==> src/rtl/ex_mem_wb_bypass_source_pkg.sv <==
`default_nettype none
// ============================================================================
// Module      : ex_mem_wb_bypass_source_pkg
// Description : Shared types and constants for the EX/MEM -> MEM/WB bypass
//               source slice. It holds the default datapath widths, the
//               load-FSM state encoding and the MEM/WB record with its bubble
//               value.
// Revision    : 1.0 - initial release
// ============================================================================
package ex_mem_wb_bypass_source_pkg;

    localparam int C_DATA_W = 32;
    localparam int C_REG_AW = 5;

    typedef enum logic [0:0] {
        LS_IDLE = 1'b0,
        LS_WAIT = 1'b1
    } load_state_t;

    typedef struct packed {
        logic                regwrite;
        logic [C_REG_AW-1:0] regwriteaddr;
        logic [C_DATA_W-1:0] aluresult;
        logic [C_DATA_W-1:0] memreaddata;
        logic                memtoreg;
    } mem_wb_t;

    // A bubble never writes back and carries no data.
    localparam mem_wb_t C_MEM_WB_BUBBLE = '{
        regwrite:     1'b0,
        regwriteaddr: '0,
        aluresult:    '0,
        memreaddata:  '0,
        memtoreg:     1'b0
    };

    // Register-file write data selected from a MEM/WB record.
    function automatic logic [C_DATA_W-1:0] wb_select(input mem_wb_t rec);
        return rec.memtoreg ? rec.memreaddata : rec.aluresult;
    endfunction

endpackage
`default_nettype wire

==> src/rtl/ex_mem_load_fsm.sv <==
`default_nettype none
// ============================================================================
// Module      : ex_mem_load_fsm
// Description : Single-outstanding load handshake controller for the EX/MEM
//               stage. It issues a one-cycle request for a load sitting in
//               EX/MEM, stalls the front of the pipeline until the read data
//               returns, and flags the cycle the data is captured.
// Ports       : clk, rst        - clock, synchronous active-high reset
//               i_isload        - EX/MEM holds a load
//               i_rvalid        - memory read data valid
//               o_mem_req       - load request strobe
//               o_mem_stall     - hold EX/MEM and everything upstream
//               o_capture       - read data is valid for the load this cycle
// Revision    : 1.0 - initial release
// ============================================================================
module ex_mem_load_fsm
    import ex_mem_wb_bypass_source_pkg::*;
(
    input  logic clk,
    input  logic rst,
    input  logic i_isload,
    input  logic i_rvalid,
    output logic o_mem_req,
    output logic o_mem_stall,
    output logic o_capture
);

    load_state_t r_state;
    load_state_t w_state_next;

    always_ff @(posedge clk) begin
        if (rst) begin
            r_state <= LS_IDLE;
        end else begin
            r_state <= w_state_next;
        end
    end

    always_comb begin
        w_state_next = r_state;
        o_mem_req    = 1'b0;
        o_mem_stall  = 1'b0;
        o_capture    = 1'b0;
        case (r_state)
            LS_IDLE: begin
                // The request goes out the first cycle the load is in EX/MEM;
                // a zero-latency response lets it advance without stalling.
                if (i_isload) begin
                    o_mem_req = 1'b1;
                    if (i_rvalid) begin
                        o_capture = 1'b1;
                    end else begin
                        o_mem_stall  = 1'b1;
                        w_state_next = LS_WAIT;
                    end
                end
            end
            LS_WAIT: begin
                if (i_rvalid) begin
                    o_capture    = 1'b1;
                    w_state_next = LS_IDLE;
                end else begin
                    o_mem_stall = 1'b1;
                end
            end
            default: begin
                w_state_next = LS_IDLE;
            end
        endcase
    end

endmodule
`default_nettype wire

==> src/rtl/ex_mem_wb_bypass_source.sv <==
`default_nettype none
// ============================================================================
// Module      : ex_mem_wb_bypass_source
// Description : Producer end of the ID-stage forwarding network. Registers the
//               EX result through EX/MEM and MEM/WB, publishes every bypass
//               source, performs loads over a single-outstanding data-memory
//               handshake, stalls the front of the pipeline while a load is
//               pending and drives the register-file write port.
// Ports       : clk, rst                      - clock, sync active-high reset
//               EX_*                          - instruction leaving EX
//               mem_req/mem_addr              - load request
//               mem_rvalid/mem_rdata          - load response
//               mem_stall                     - hold PC/IF/ID/EX
//               EX_MEM_*, MEM_WB_*            - bypass sources
//               rf_we/rf_waddr/rf_wdata       - register-file write port
// Options     : BYPASS_ZERO_SUPPRESS_EN - strip writes to register 0 at
//               EX/MEM capture so $0 is never forwarded or written.
// Revision    : 1.0 - initial release
// ============================================================================
module ex_mem_wb_bypass_source
    import ex_mem_wb_bypass_source_pkg::*;
#(
    parameter int DATA_W = C_DATA_W,
    parameter int REG_AW = C_REG_AW
) (
    input  logic              clk,
    input  logic              rst,
    input  logic              EX_valid,
    input  logic              EX_regwrite,
    input  logic [REG_AW-1:0] EX_regwriteaddr,
    input  logic [DATA_W-1:0] EX_aluresult,
    input  logic              EX_memread,
    output logic              mem_req,
    output logic [DATA_W-1:0] mem_addr,
    input  logic              mem_rvalid,
    input  logic [DATA_W-1:0] mem_rdata,
    output logic              mem_stall,
    output logic              EX_MEM_regwrite,
    output logic [REG_AW-1:0] EX_MEM_regwriteaddr,
    output logic [DATA_W-1:0] EX_MEM_regwritedata,
    output logic              EX_MEM_isload,
    output logic              MEM_WB_regwrite,
    output logic [REG_AW-1:0] MEM_WB_regwriteaddr,
    output logic [DATA_W-1:0] MEM_WB_aluresult,
    output logic [DATA_W-1:0] MEM_WB_memreaddata,
    output logic              MEM_WB_memtoreg,
    output logic              rf_we,
    output logic [REG_AW-1:0] rf_waddr,
    output logic [DATA_W-1:0] rf_wdata
);

    // The MEM/WB record type is sized by the package widths.
    if (DATA_W != C_DATA_W || REG_AW != C_REG_AW) begin : g_width_check
        $error("ex_mem_wb_bypass_source: DATA_W/REG_AW must match the package");
    end

    logic              r_exm_regwrite;
    logic [REG_AW-1:0] r_exm_addr;
    logic [DATA_W-1:0] r_exm_data;
    logic              r_exm_isload;
    mem_wb_t           r_mwb;
    mem_wb_t           w_mwb_next;

    logic              w_regwrite_in;
    logic              w_mem_req;
    logic              w_mem_stall;
    logic              w_capture;

`ifdef BYPASS_ZERO_SUPPRESS_EN
    assign w_regwrite_in = EX_valid & EX_regwrite & (EX_regwriteaddr != '0);
`else
    assign w_regwrite_in = EX_valid & EX_regwrite;
`endif

    ex_mem_load_fsm u_load_fsm (
        .clk         (clk),
        .rst         (rst),
        .i_isload    (r_exm_isload),
        .i_rvalid    (mem_rvalid),
        .o_mem_req   (w_mem_req),
        .o_mem_stall (w_mem_stall),
        .o_capture   (w_capture)
    );

    // EX/MEM: advances whenever the load FSM is not holding it.
    always_ff @(posedge clk) begin
        if (rst) begin
            r_exm_regwrite <= 1'b0;
            r_exm_addr     <= '0;
            r_exm_data     <= '0;
            r_exm_isload   <= 1'b0;
        end else if (!w_mem_stall) begin
            r_exm_regwrite <= w_regwrite_in;
            r_exm_addr     <= EX_regwriteaddr;
            r_exm_data     <= EX_aluresult;
            r_exm_isload   <= EX_valid & EX_memread;
        end
    end

    // MEM/WB takes a bubble while EX/MEM is held so a stalled instruction
    // writes back once, on the cycle it finally advances.
    always_comb begin
        w_mwb_next = C_MEM_WB_BUBBLE;
        if (!w_mem_stall) begin
            w_mwb_next.regwrite     = r_exm_regwrite;
            w_mwb_next.regwriteaddr = r_exm_addr;
            w_mwb_next.aluresult    = r_exm_data;
            w_mwb_next.memreaddata  = w_capture ? mem_rdata : '0;
            w_mwb_next.memtoreg     = r_exm_isload;
        end
    end

    always_ff @(posedge clk) begin
        if (rst) begin
            r_mwb <= C_MEM_WB_BUBBLE;
        end else begin
            r_mwb <= w_mwb_next;
        end
    end

    // EX/MEM is held throughout a pending load, so its data doubles as the
    // stable load address.
    assign mem_req   = w_mem_req;
    assign mem_addr  = r_exm_isload ? r_exm_data : '0;
    assign mem_stall = w_mem_stall;

    assign EX_MEM_regwrite     = r_exm_regwrite;
    assign EX_MEM_regwriteaddr = r_exm_addr;
    assign EX_MEM_regwritedata = r_exm_data;
    assign EX_MEM_isload       = r_exm_isload;

    assign MEM_WB_regwrite     = r_mwb.regwrite;
    assign MEM_WB_regwriteaddr = r_mwb.regwriteaddr;
    assign MEM_WB_aluresult    = r_mwb.aluresult;
    assign MEM_WB_memreaddata  = r_mwb.memreaddata;
    assign MEM_WB_memtoreg     = r_mwb.memtoreg;

    assign rf_we    = r_mwb.regwrite;
    assign rf_waddr = r_mwb.regwriteaddr;
    assign rf_wdata = wb_select(r_mwb);

endmodule
`default_nettype wire

==> config.mk <==
export PLATFORM = asap7
export DESIGN_NAME = ex_mem_wb_bypass_source
export DESIGN_NICKNAME = d
export VERILOG_FILES = /design/src/rtl/ex_mem_wb_bypass_source_pkg.sv /design/src/rtl/ex_mem_load_fsm.sv /design/src/rtl/ex_mem_wb_bypass_source.sv
export SDC_FILE = /design/constraint.sdc
export NUM_CORES = 1
export LEC_CHECK = 0
export BUFFER_PORTS_ARGS = -buffer_cell BUFx2_ASAP7_75t_R
export CORE_ASPECT_RATIO = 2
export CORE_MARGIN = 0.5
export CORE_UTILIZATION = 47
export CORNER = TC
export CTS_BUF_LIST = BUFx4_ASAP7_75t_R BUFx8_ASAP7_75t_R BUFx16f_ASAP7_75t_R
export DETAILED_ROUTE_END_ITERATION = 8
export PLACE_DENSITY = 0.81
export REMOVE_ABC_BUFFERS = 1
export SETUP_SLACK_MARGIN = 30.0
export SYNTH_ARGS = -nofsm -noshare
export SYNTH_HDL_FRONTEND = slang
export SYNTH_SLANG_ARGS = --single-unit
==> constraint.sdc <==
# times in ps, capacitances in fF
create_clock -name clk -period 235 [get_ports clk]
set_input_delay 23.5 -clock clk [delete_from_list [all_inputs] [get_ports clk]]
set_output_delay 23.5 -clock clk [all_outputs]
set_load 5 [all_outputs]
==> metrics.csv, run 1 <==
stage,metric,value,unit
critical_path,CP Cell Sequence,"BUFx6f, BUFx12f, NAND2x1, OA21x2, BUFx6f",
critical_path,crit path max-delay cell type,DFFHQNx2,
critical_path,crit path to,rf_wdata[15],
yosys,register area share after synthesis,0.503,
critical_path,CP Depth,5,
yosys,average size of a mapped cell,0.125,um^2
place,dpl hpwl,1070,um
critical_path,r2r worst-path depth,7,
global_route,vias in the first global route,5692,
pwr,Reg power frac,0.464,
pwr,Power Density,11700,nW/um^2
sta,fin crit share,1.17,
critical_path,critical path's most frequent cell,BUFx6f,
critical_path,r2r startpoint,EX_MEM_isload,
final_layout,share of cells above drive strength 1,0.697,
clock_network,Clock Pin Slew Worst Setup and Hold Paths,35,ps
place,gp weighted congestion,0.565,
routing,Vias/cell,6.05,
clock_network,CTS tree,built,
final_layout,Syn-to-layout area delta,74.0,%
sta,Hold Slack,2.54,ps
die,die area,163,um^2
yosys,largest family of logic cells by synthesized area,simple AND/OR/NAND/NOR gates,
routing,DR pass1 iterations,3,
routing,DRT antenna net count,0,
die,boundary pin count,257,
routing,initial detailed-routing violation count,80,
critical_path,CP top delay family,buffers and inverters,
critical_path,"slowest stage delay, CP",68,ps
pwr,design internal power,898,uW
yosys,post-synthesis compound-gate area fraction,0.124,
sta,final setup margin,-40.9,ps
yosys,Yosys reg bits,111,
job,number of max-cap violations,0,
clock_network,Max Buffers Root-to-Sink,2,
clock_network,CTS Root Cell,BUFx4,
yosys,Simple-Gate Fraction of Synth Area,0.243,
sta,Tightest Pin Transition,57.5,ps
yosys,Synth top area share,0.503,
critical_path,Reg-to-Reg End,MEM_WB_memreaddata[22],
critical_path,"Arr. time, crit path",252,ps
global_route,largest net degree at the start of global routing,78,
clock_network,worst-skew pair later-pin latency,67,ps
die,starting density of the core,0.476,
sta,relative slew slack,0.820,
yosys,post-synthesis cell type count,15,
worst_hold_path,HP Class,in -> reg,
yosys,top post-synthesis cells by area,"DFFHQNx1, INVx1, OA211x2, AND3x1, OA21x2",
sta,Max Transition Viols Final,0,
sta,clk_skew,4.90,ps
die,row count,61,
sta,fmax,3.62,GHz
yosys,adder-cell area share of the yosys netlist,0,
pwr,Combinational Power Share,0.299,
sta,RSZ-0062 raised after global routing,yes,
final_layout,final net count,985,
outcome,failing checks,negative setup slack,
routing,WL final,2170,um
final_layout,FILL cells,509,
clock_network,CTS sink cnt,111,
sta,Tmin final,276,ps
sta,final hold viol count,0,
critical_path,crit path buf inv count,3,
die,Core ar.,135,um^2
yosys,Most used DFF post-synth,DFFHQNx1,
pwr,P_sw,407,uW
clock_network,CTS HTree Levels,3,
yosys,fraction of registers with async set/reset,0,
global_route,global-route wire length before repair,2730,um
routing,drt drc,0,
yosys,most frequent cells after synthesis,"INVx1, DFFHQNx1, AND3x1, OA211x2, OR2x2",
critical_path,"Req. time, crit path",212,ps
global_route,grt ovf,0,
die,die width,9.27,um
pwr,sw frac,0.312,
place,pre-CTS setup slack,7.15,ps
routing,Avg WL per Cell,2.09,um
yosys,Gate Count Post-Synth,516,
place,Port Buffer Count,256,
yosys,Post-Syn Area,64.4,um^2
sta,Final TNS setup,-2126,ps
critical_path,Crit. End Element,primary output,
yosys,largest area contributor in the netlist,DFFHQNx1,
yosys,most common cell in the netlist,INVx1,
critical_path,Worst Path Max Fanout,12,
clock_network,number of CTS-inserted buffers,9,
yosys,Yosys warning total,1,
sta,# setup viols final,114,
pwr,Worst VDD drop,3.93,mV
yosys,xor/xnor share of the synthesized area,0,
critical_path,WS Path Type,reg -> out,
die,die height,17.5,um
final_layout,Ant. Diodes,0,
pwr,clock share of power,0.238,
outcome,outcome,finished with violations,
critical_path,worst setup path start,MEM_WB_memtoreg,
critical_path,CP startpoint kind,flip-flop,
pwr,Leak Pwr,133,nW
routing,via count,6278,
final_layout,utilization after layout,0.829,
global_route,Total GRT Usage,0.133,
critical_path,FF-to-FF setup slack,-12,ps
==> power by group through the flow <==
stage	sequential (mW)	combinational, mW	clock [mW]
6_report	0.605	0.390	0.310
5_1_grt	0.606	0.399	0.323
4_1_cts	0.606	0.335	0.307
3_5_place_dp	0.627	0.260	0
3_3_place_gp	0.626	0.258	0
2_1_floorplan	0.630	0.172	0
==> worst register-to-register path, stage by stage (launching register included) <==
cell and delay (ps):
DFFHQNx2 73, BUFx6f 29, INVx5 12, BUFx6f 16, OA211x2 41, BUFx3 27
BUFx6f 20, AND2x4 19
==> how the worst min path moves through the flow <==
| stage | slack (ps) | from | depth (start not counted) | end |
|---|---|---|---|---|
| after floorplan | 26 | mem_rvalid | 1 | MEM_WB_memtoreg |
| after global placement | 45 | mem_rvalid | 2 | MEM_WB_memtoreg |
| after detailed placement | 46 | mem_rvalid | 2 | MEM_WB_memtoreg |
| after CTS | 1 | EX_aluresult[20] | 4 | EX_MEM_regwritedata[20] |
| after global routing | 0.3 | mem_rdata[29] | 4 | MEM_WB_memreaddata[29] |
| final | 3 | mem_rdata[17] | 4 | MEM_WB_memreaddata[17] |
==> what timing repair did <==
item | in CTS | in global routing
pin swaps | 17 | 31
setup endpoints to repair | 128 | 201
hold endpoints to repair | 42 | 10
gates resized for setup | 283 | 114
setup buffers | 15 | 38
gates cloned | 11 | 12
hold buffers | 73 | 10
==> cell type report <==
type                            count  area (um^2)  area share
Clock buffer                       11         1.34      0.0120
Clock inverter                      5        0.467     0.00417
Inverter                          113         5.28      0.0471
Multi-Input combinational cell    252         27.5       0.245
Sequential cell                   111         32.4       0.289
Tap cell                          122         3.56      0.0318
Timing Repair Buffer              417         40.8       0.364
Timing Repair inverter              6        0.685     0.00612
==> per-stage QoR <==
step / cells / power [mW] / area, um^2
floorplan: 476 / 0.803 / 61.0
global placement: 862 / 0.884 / 84.2
detailed placement: 862 / 0.887 / 84.2
CTS: 977 / 1.25 / 103
global route: 1037 / 1.33 / 112
finish: 1037 / 1.31 / 112
==> routing by layer <==
metal  vias to the layer above  global-route usage  wire [um]
M4                          94              0.0567        257
M3                         547               0.291       1160
M1                        2338                   -          -
M5                           0              0.0342         61
M7                           -                   0          0
M6                           0                   0          0
M2                        3299               0.265        685
==> flip-flops by register name (all words and copies together), names as in the netlist <==
| name | cells |
|---|---|
| u_load_fsm.r_state | 1 |
| MEM_WB_regwriteaddr | 5 |
| EX_MEM_regwriteaddr | 5 |
| MEM_WB_memtoreg | 1 |
| MEM_WB_regwrite | 1 |
| EX_MEM_isload | 1 |
| MEM_WB_memreaddata | 32 |
| EX_MEM_regwritedata | 32 |
| EX_MEM_regwrite | 1 |
| MEM_WB_aluresult | 32 |
==> cells in the final DEF, fill, tap and decap left out, drive strengths merged <==
cell	synthesis	layout
BUF	40	428
INV	113	124
DFFHQN	111	111
AND3	42	42
OA211	37	37
OR2	36	36
AND2	35	35
OA21	34	34
NOR2	34	34
NAND2	32	32
AO21	2	2
==> kinds of logic after synthesis <==
| family | count (synthesis) |
|---|---|
| simple gates | 179 |
| buf+inv | 153 |
| compound gates | 73 |
| flops | 111 |
Note: power is estimated with default switching activity, not from simulation.
==> run 2, diff against run 1 <==
- ABC_AREA: unset -> 1
- CORE_UTILIZATION: 47 -> 49
- PLACE_DENSITY: 0.81 -> 0.83
==> run 2 against run 1 <==
  * The run still ends with negative setup slack unresolved
  * Register-to-register slack about the same
  * Non-clock buffer count increased by 124
  * Cell count increased by 15%
  * Largest cell class unchanged
==> metrics.csv, run 2 <==
stage,metric,value,unit,change
routing,M4 wire length,267,um,was 257 um
yosys,Yosys reg bits,111,,unchanged
routing,via count,7599,,was 6278
yosys,top post-synthesis cells by area,"DFFHQNx1, NOR2x1, INVx1, AOI21x1, OAI21x1",,"was DFFHQNx1, INVx1, OA211x2, AND3x1, OA21x2"
yosys,largest area contributor in the netlist,DFFHQNx1,,unchanged
outcome,outcome,finished with violations,,unchanged
die,row count,62,,was 61
sta,Tmin final,290,ps,was 276 ps
routing,M2 Routed Length,721,um,was 685 um
sta,RSZ-0062 raised after global routing,yes,,unchanged
final_layout,design area,130,um^2,was 112 um^2
global_route,largest net degree at the start of global routing,73,,was 78
pwr,Leak Pwr,144,nW,was 133 nW
critical_path,r2r startpoint,EX_MEM_isload,,unchanged
critical_path,worst setup path start,MEM_WB_memtoreg,,unchanged
die,die height,18.0,um,was 17.5 um
critical_path,r2r worst-path depth,8,,was 7
routing,drt drc,0,,unchanged
die,die area,171,um^2,was 163 um^2
global_route,Total GRT Usage,0.165,,was 0.133
clock_network,CTS tree,built,,unchanged
place,Port Buffer Count,256,,unchanged
yosys,fraction of registers with async set/reset,0,,unchanged
place,"Cell Area, Placed",91.1,um^2,was 84.2 um^2
final_layout,Syn-to-layout area delta,83.3,%,was 74.0%
sta,Tightest Pin Transition,126,ps,was 57.5 ps
routing,initial detailed-routing violation count,75,,was 80
final_layout,Ant. Diodes,0,,unchanged
routing,Vias/cell,6.38,,was 6.05
yosys,Most used DFF post-synth,DFFHQNx1,,unchanged
yosys,Post-Syn Area,71.0,um^2,was 64.4 um^2
yosys,post-synthesis cell type count,18,,was 15
place,dpl hpwl,1320,um,was 1070 um
pwr,Power Density,10000,nW/um^2,was 11700 nW/um^2
routing,Avg WL per Cell,2.40,um,was 2.09 um
routing,DRT antenna net count,0,,unchanged
yosys,most frequent cells after synthesis,"DFFHQNx1, INVx1, NOR2x1",,"was INVx1, DFFHQNx1, AND3x1, OA211x2, OR2x2"
routing,wire length on M3,1600,um,was 1160 um
critical_path,CP startpoint kind,flip-flop,,unchanged
critical_path,"Req. time, crit path",212,ps,about the same
sta,# setup viols final,77,,was 114
critical_path,Reg-to-Reg End,EX_MEM_regwritedata[28],,was MEM_WB_memreaddata[22]
clock_network,CTS HTree Levels,3,,unchanged
critical_path,Crit. End Element,primary output,,unchanged
final_layout,FILL cells,380,,was 509
place,gp weighted congestion,0.569,,was 0.565
routing,WL final,2870,um,was 2170 um
die,die width,9.51,um,was 9.27 um
outcome,failing checks,negative setup slack,,unchanged
yosys,most common cell in the netlist,DFFHQNx1,,was INVx1
worst_hold_path,HP Class,in -> reg,,unchanged
critical_path,CP Cell Sequence,"BUFx10, NOR2x1, AO21x1, BUFx2",,"was BUFx6f, BUFx12f, NAND2x1, OA21x2, BUFx6f"
final_layout,most frequent cells in the layout,"BUFx2, BUFx3, DFFHQNx1, NOR2x2, INVx1",,"was BUFx2, DFFHQNx1, INVx1, BUFx3, BUFx6f"
clock_network,CTS sink cnt,111,,unchanged
global_route,vias in the first global route,7133,,was 5692
worst_hold_path,Hold Path Depth,4,,unchanged
sta,Max Transition Viols Final,0,,unchanged
final_layout,share of cells above drive strength 1,0.664,,was 0.697
yosys,register area share after synthesis,0.456,,was 0.503
critical_path,FF-to-FF setup slack,-11,ps,was -12 ps
pwr,Worst VDD drop,5.48,mV,was 3.93 mV
sta,final hold viol count,0,,unchanged
global_route,grt ovf,0,,unchanged
yosys,Gate Count Post-Synth,562,,was 516
worst_hold_path,worst hold start,mem_rdata[4],,was mem_rdata[17]
clock_network,Max Buffers Root-to-Sink,2,,unchanged
worst_hold_path,Worst Hold End,MEM_WB_memreaddata[4],,was MEM_WB_memreaddata[17]
die,Core ar.,141,um^2,was 135 um^2
sta,final setup margin,-55.3,ps,was -40.9 ps
die,starting density of the core,0.504,,was 0.476
sta,fmax,3.44,GHz,was 3.62 GHz
sta,clk_skew,5.68,ps,was 4.90 ps
die,boundary pin count,257,,unchanged
clock_network,Clock Pin Slew Worst Setup and Hold Paths,33,ps,was 35 ps
critical_path,crit path max-delay cell type,DFFHQNx2,,unchanged
critical_path,WS Path Type,reg -> out,,unchanged
critical_path,"slowest stage delay, CP",72,ps,was 68 ps
sta,relative slew slack,0.607,,was 0.820
job,number of max-cap violations,0,,unchanged
yosys,Yosys warning total,1,,unchanged
clock_network,worst-skew pair later-pin latency,66,ps,was 67 ps
yosys,Synth top area share,0.456,,was 0.503
sta,fin crit share,1.24,,was 1.17
final_layout,utilization after layout,0.923,,was 0.829
critical_path,"Arr. time, crit path",267,ps,was 252 ps
routing,DR pass1 iterations,4,,was 3
critical_path,Worst Path Max Fanout,26,,was 12
clock_network,CTS Root Cell,BUFx4,,unchanged
final_layout,final net count,1141,,was 985
global_route,global-route wire length before repair,3480,um,was 2730 um
clock_network,number of CTS-inserted buffers,9,,unchanged
yosys,average size of a mapped cell,0.126,um^2,was 0.125 um^2
final_layout,"most common cell after layout, fill and taps aside",BUFx2,,unchanged
## run 2: cells by family after synthesis
family / after synthesis / share of synthesized area
flops: 111 / 0.456
buf+inv: 159 / 0.128
simple gates: 180 / 0.245
compound gates: 112 / 0.171
## run 2: layer usage
metal	up-vias	global-route usage	share of wire
M7	-	0	0
M4	251	0.0342	0.093
M3	675	0.408	0.56
M1	2712	-	-
M6	0	0	0
M2	3959	0.268	0.25
M5	2	0.0745	0.095
## run 2: worst max-delay path by stage
stage,to,cells after the start
global route,rf_wdata[23],4
CTS,rf_wdata[30],4
detailed placement,rf_wdata[30],4
finish,rf_wdata[23],4
global placement,rf_wdata[30],4
floorplan,MEM_WB_aluresult[0],3
## run 2: cell type report
class	count	area, um^2	share of cell area
repair buffers	541	51.9	0.399
multi-input cells	292	35.5	0.272
flip-flops and latches	111	32.4	0.249
inverters	111	5.34	0.0410
well taps	124	3.62	0.0278
clock buffers	10	1.24	0.00952
clock inverters	3	0.219	0.00168
## run 2: timing repair
action	4_1_cts	5_1_grt
cloned	7	12
hold buffers	142	2
setup endpoints to repair	113	218
pin swaps	28	53
endpoints found under the hold margin	71	2
gates resized for setup	225	210
setup buffers	64	42
## run 2: stage by stage
step	cells	power (mW)	hold WS [ps]	setup TNS (ps)	setup WS [ps]
5_1_grt	1192	1.32	1.78	-2509	-60.3
2_1_floorplan	514	0.766	18.2	-37195	-345
3_3_place_gp	910	0.860	44.8	0	28.1
6_report	1192	1.31	2.92	-2088	-55.3
4_1_cts	1136	1.22	2.52	-1576	-34.3
3_5_place_dp	910	0.863	45.0	0	22.3
## run 2: critical path: cells and delay by family (launching register included)
family / cells / cell delay [ps]
AO/OA/AOI/OAI: 1 / 26
buffers and inverters: 2 / 61
AND/OR/NAND/NOR: 1 / 23
flip-flops: 1 / 72
## run 2: report_power, final
group	internal, mW	leakage, nW	switching [mW]
sequential	0.579	24.9	0.0193
clock	0.104	1.82	0.182
combinational	0.195	117	0.226
total	0.879	144	0.428
==> run 3, diff against run 2 <==
--- a/config.mk
+++ b/config.mk
@@ -16,2 +16,3 @@
 export PLACE_DENSITY = 0.83
+export RECOVER_POWER = 100
 export REMOVE_ABC_BUFFERS = 1
==> constraint.sdc (replaced) <==
# times in ps, capacitances in fF
create_clock -name clk -period 235 [get_ports clk]
set_input_delay 47 -clock clk [delete_from_list [all_inputs] [get_ports clk]]
set_output_delay 47 -clock clk [all_outputs]
set_load 5 [all_outputs]
==> run 3 against run 2 <==
  * The flow still finishes with violations (negative setup slack)
  * Sequential power is essentially flat
  * Hold slack improved by 3.7 ps
  * Clock skew is 0.056 ps higher
  * Core utilization is 3.7 points lower
  * Cell count down 4.4%
  * First-iteration DRC count down 4.0%
  * Count of clock-buffer cells in the layout grew 4
  * Critical path type unchanged
==> metrics.csv, run 3 (synthesis results as in run 2) <==
stage,metric,value,unit,change
sta,fin crit share,1.27,,was 1.24
pwr,Power Density,11000,nW/um^2,was 10000 nW/um^2
sta,Tmin final,298,ps,was 290 ps
die,die width,9.51,um,unchanged
sta,final hold viol count,0,,unchanged
clock_network,Max Buffers Root-to-Sink,2,,unchanged
routing,WL final,2750,um,was 2870 um
worst_hold_path,Worst Hold End,EX_MEM_isload,,was MEM_WB_memreaddata[4]
worst_hold_path,worst hold start,mem_rvalid,,was mem_rdata[4]
routing,Avg WL per Cell,2.41,um,was 2.40 um
critical_path,r2r startpoint,EX_MEM_isload,,unchanged
critical_path,Reg-to-Reg End,MEM_WB_memreaddata[10],,was EX_MEM_regwritedata[28]
die,Core ar.,141,um^2,unchanged
routing,Vias/cell,6.42,,was 6.38
pwr,Leak Pwr,139,nW,was 144 nW
sta,relative slew slack,0.633,,was 0.607
pwr,Worst VDD drop,4.67,mV,was 5.48 mV
clock_network,CTS HTree Levels,3,,unchanged
clock_network,CTS tree,built,,unchanged
die,starting density of the core,0.504,,unchanged
critical_path,"Req. time, crit path",188,ps,was 212 ps
clock_network,Clock Pin Slew Worst Setup and Hold Paths,33,ps,about the same
critical_path,Crit. End Element,primary output,,unchanged
place,dpl hpwl,1370,um,was 1320 um
critical_path,r2r worst-path depth,8,,unchanged
final_layout,share of cells above drive strength 1,0.609,,was 0.664
sta,Hold Slack,6.59,ps,was 2.92 ps
final_layout,FILL cells,481,,was 380
clock_network,worst-skew pair later-pin latency,68,ps,was 66 ps
critical_path,"Arr. time, crit path",251,ps,was 267 ps
place,Port Buffer Count,256,,unchanged
die,row count,62,,unchanged
sta,clk_skew,5.74,ps,was 5.68 ps
die,die area,171,um^2,unchanged
worst_hold_path,Hold Path Depth,3,,was 4
clock_network,CTS sink cnt,111,,unchanged
sta,Tightest Pin Transition,117,ps,was 126 ps
place,gp weighted congestion,0.564,,was 0.569
final_layout,Syn-to-layout area delta,75.9,%,was 83.3%
outcome,outcome,finished with violations,,unchanged
die,boundary pin count,257,,unchanged
sta,final setup margin,-63.2,ps,was -55.3 ps
sta,fmax,3.35,GHz,was 3.44 GHz
sta,Final TNS setup,-7367,ps,was -2088 ps
global_route,vias in the first global route,6956,,was 7133
sta,RSZ-0062 raised after global routing,yes,,unchanged
global_route,global-route wire length before repair,3530,um,was 3480 um
clock_network,CTS Root Cell,BUFx4,,unchanged
final_layout,"most common cell after layout, fill and taps aside",BUFx2,,unchanged
outcome,failing checks,negative setup slack,,unchanged
routing,DR pass1 iterations,4,,unchanged
sta,Max Transition Viols Final,0,,unchanged
critical_path,CP startpoint kind,flip-flop,,unchanged
global_route,grt ovf,0,,unchanged
routing,via count,7318,,was 7599
global_route,largest net degree at the start of global routing,42,,was 73
job,number of max-cap violations,0,,unchanged
global_route,Total GRT Usage,0.169,,was 0.165
clock_network,number of CTS-inserted buffers,9,,unchanged
routing,initial detailed-routing violation count,72,,was 75
die,die height,18.0,um,unchanged
routing,drt drc,0,,unchanged
critical_path,WS Path Type,reg -> out,,unchanged
critical_path,FF-to-FF setup slack,-50,ps,was -11 ps
final_layout,most frequent cells in the layout,"BUFx2, BUFx3, DFFHQNx1, INVx1, BUFx6f",,"was BUFx2, BUFx3, DFFHQNx1, NOR2x2, INVx1"
critical_path,Worst Path Max Fanout,6,,was 26
final_layout,Ant. Diodes,0,,unchanged
worst_hold_path,HP Class,in -> reg,,unchanged
final_layout,final net count,1085,,was 1141
routing,DRT antenna net count,0,,unchanged
pwr,Tot Pwr,1.37,mW,was 1.31 mW
sta,# setup viols final,188,,was 77
## run 3: worst max-delay path: stages, from the launching register on
cell	delay, ps
DFFHQNx2	84
BUFx3	30
BUFx6f	23
NOR2x1	16
BUFx3	26
## run 3: routing by layer
layer / part of all wire / global-route usage / wire length, um
M4: 0.090 / 0.0325 / 247
M7: 0 / 0 / 0
M2: 0.26 / 0.287 / 722
M5: 0.070 / 0.0724 / 193
M6: 0 / 0 / 0
M3: 0.58 / 0.416 / 1590
## run 3: power breakdown
part           switching [mW]  total, mW  internal, mW  leakage, nW
clock network           0.189      0.370         0.180         3.10
registers              0.0219      0.601         0.579         24.9
logic                   0.214      0.397         0.184          111
## run 3: per-stage QoR
stage,worst slack [ps],utilization,cells,area (um^2)
after detailed placement,8.84,0.648,913,91.4
after floorplan,-345,-,514,66.8
final,-63.2,0.886,1139,125
after global placement,10.1,0.648,913,91.4
after global routing,-69.5,0.886,1139,125
after CTS,-55.2,0.828,1096,117
## run 3: worst max-delay path by stage
stage                     from                   to  slack (ps)  cells past startpoint
6_report         EX_MEM_isload         mem_addr[11]         -63                      4
5_1_grt        MEM_WB_memtoreg          rf_wdata[7]         -69                      5
4_1_cts        MEM_WB_memtoreg         rf_wdata[31]         -55                      5
3_5_place_dp     EX_MEM_isload          mem_addr[6]           9                      3
3_3_place_gp     EX_MEM_isload          mem_addr[6]          10                      3
2_1_floorplan    EX_MEM_isload  MEM_WB_aluresult[0]        -345                      3
## run 3: cell type report
cell class / instances / area, um^2 / area share
clock inverters: 2 / 0.131 / 0.00105
multi-input cells: 292 / 34.1 / 0.273
repair buffers: 485 / 47.4 / 0.380
inverters: 111 / 5.07 / 0.0406
well taps: 124 / 3.62 / 0.0289
clock buffers: 14 / 2.16 / 0.0173
flip-flops and latches: 111 / 32.4 / 0.259
## run 3: timing repair
| item | CTS | global route |
|---|---|---|
| hold buffers | 69 | 0 |
| setup endpoints to repair | 268 | 292 |
| gates cloned | 15 | 3 |
| pin swaps | 7 | 2 |
| hold endpoints to repair | 69 | 0 |
| gates resized for setup | 319 | 140 |
| setup buffers | 83 | 40 |
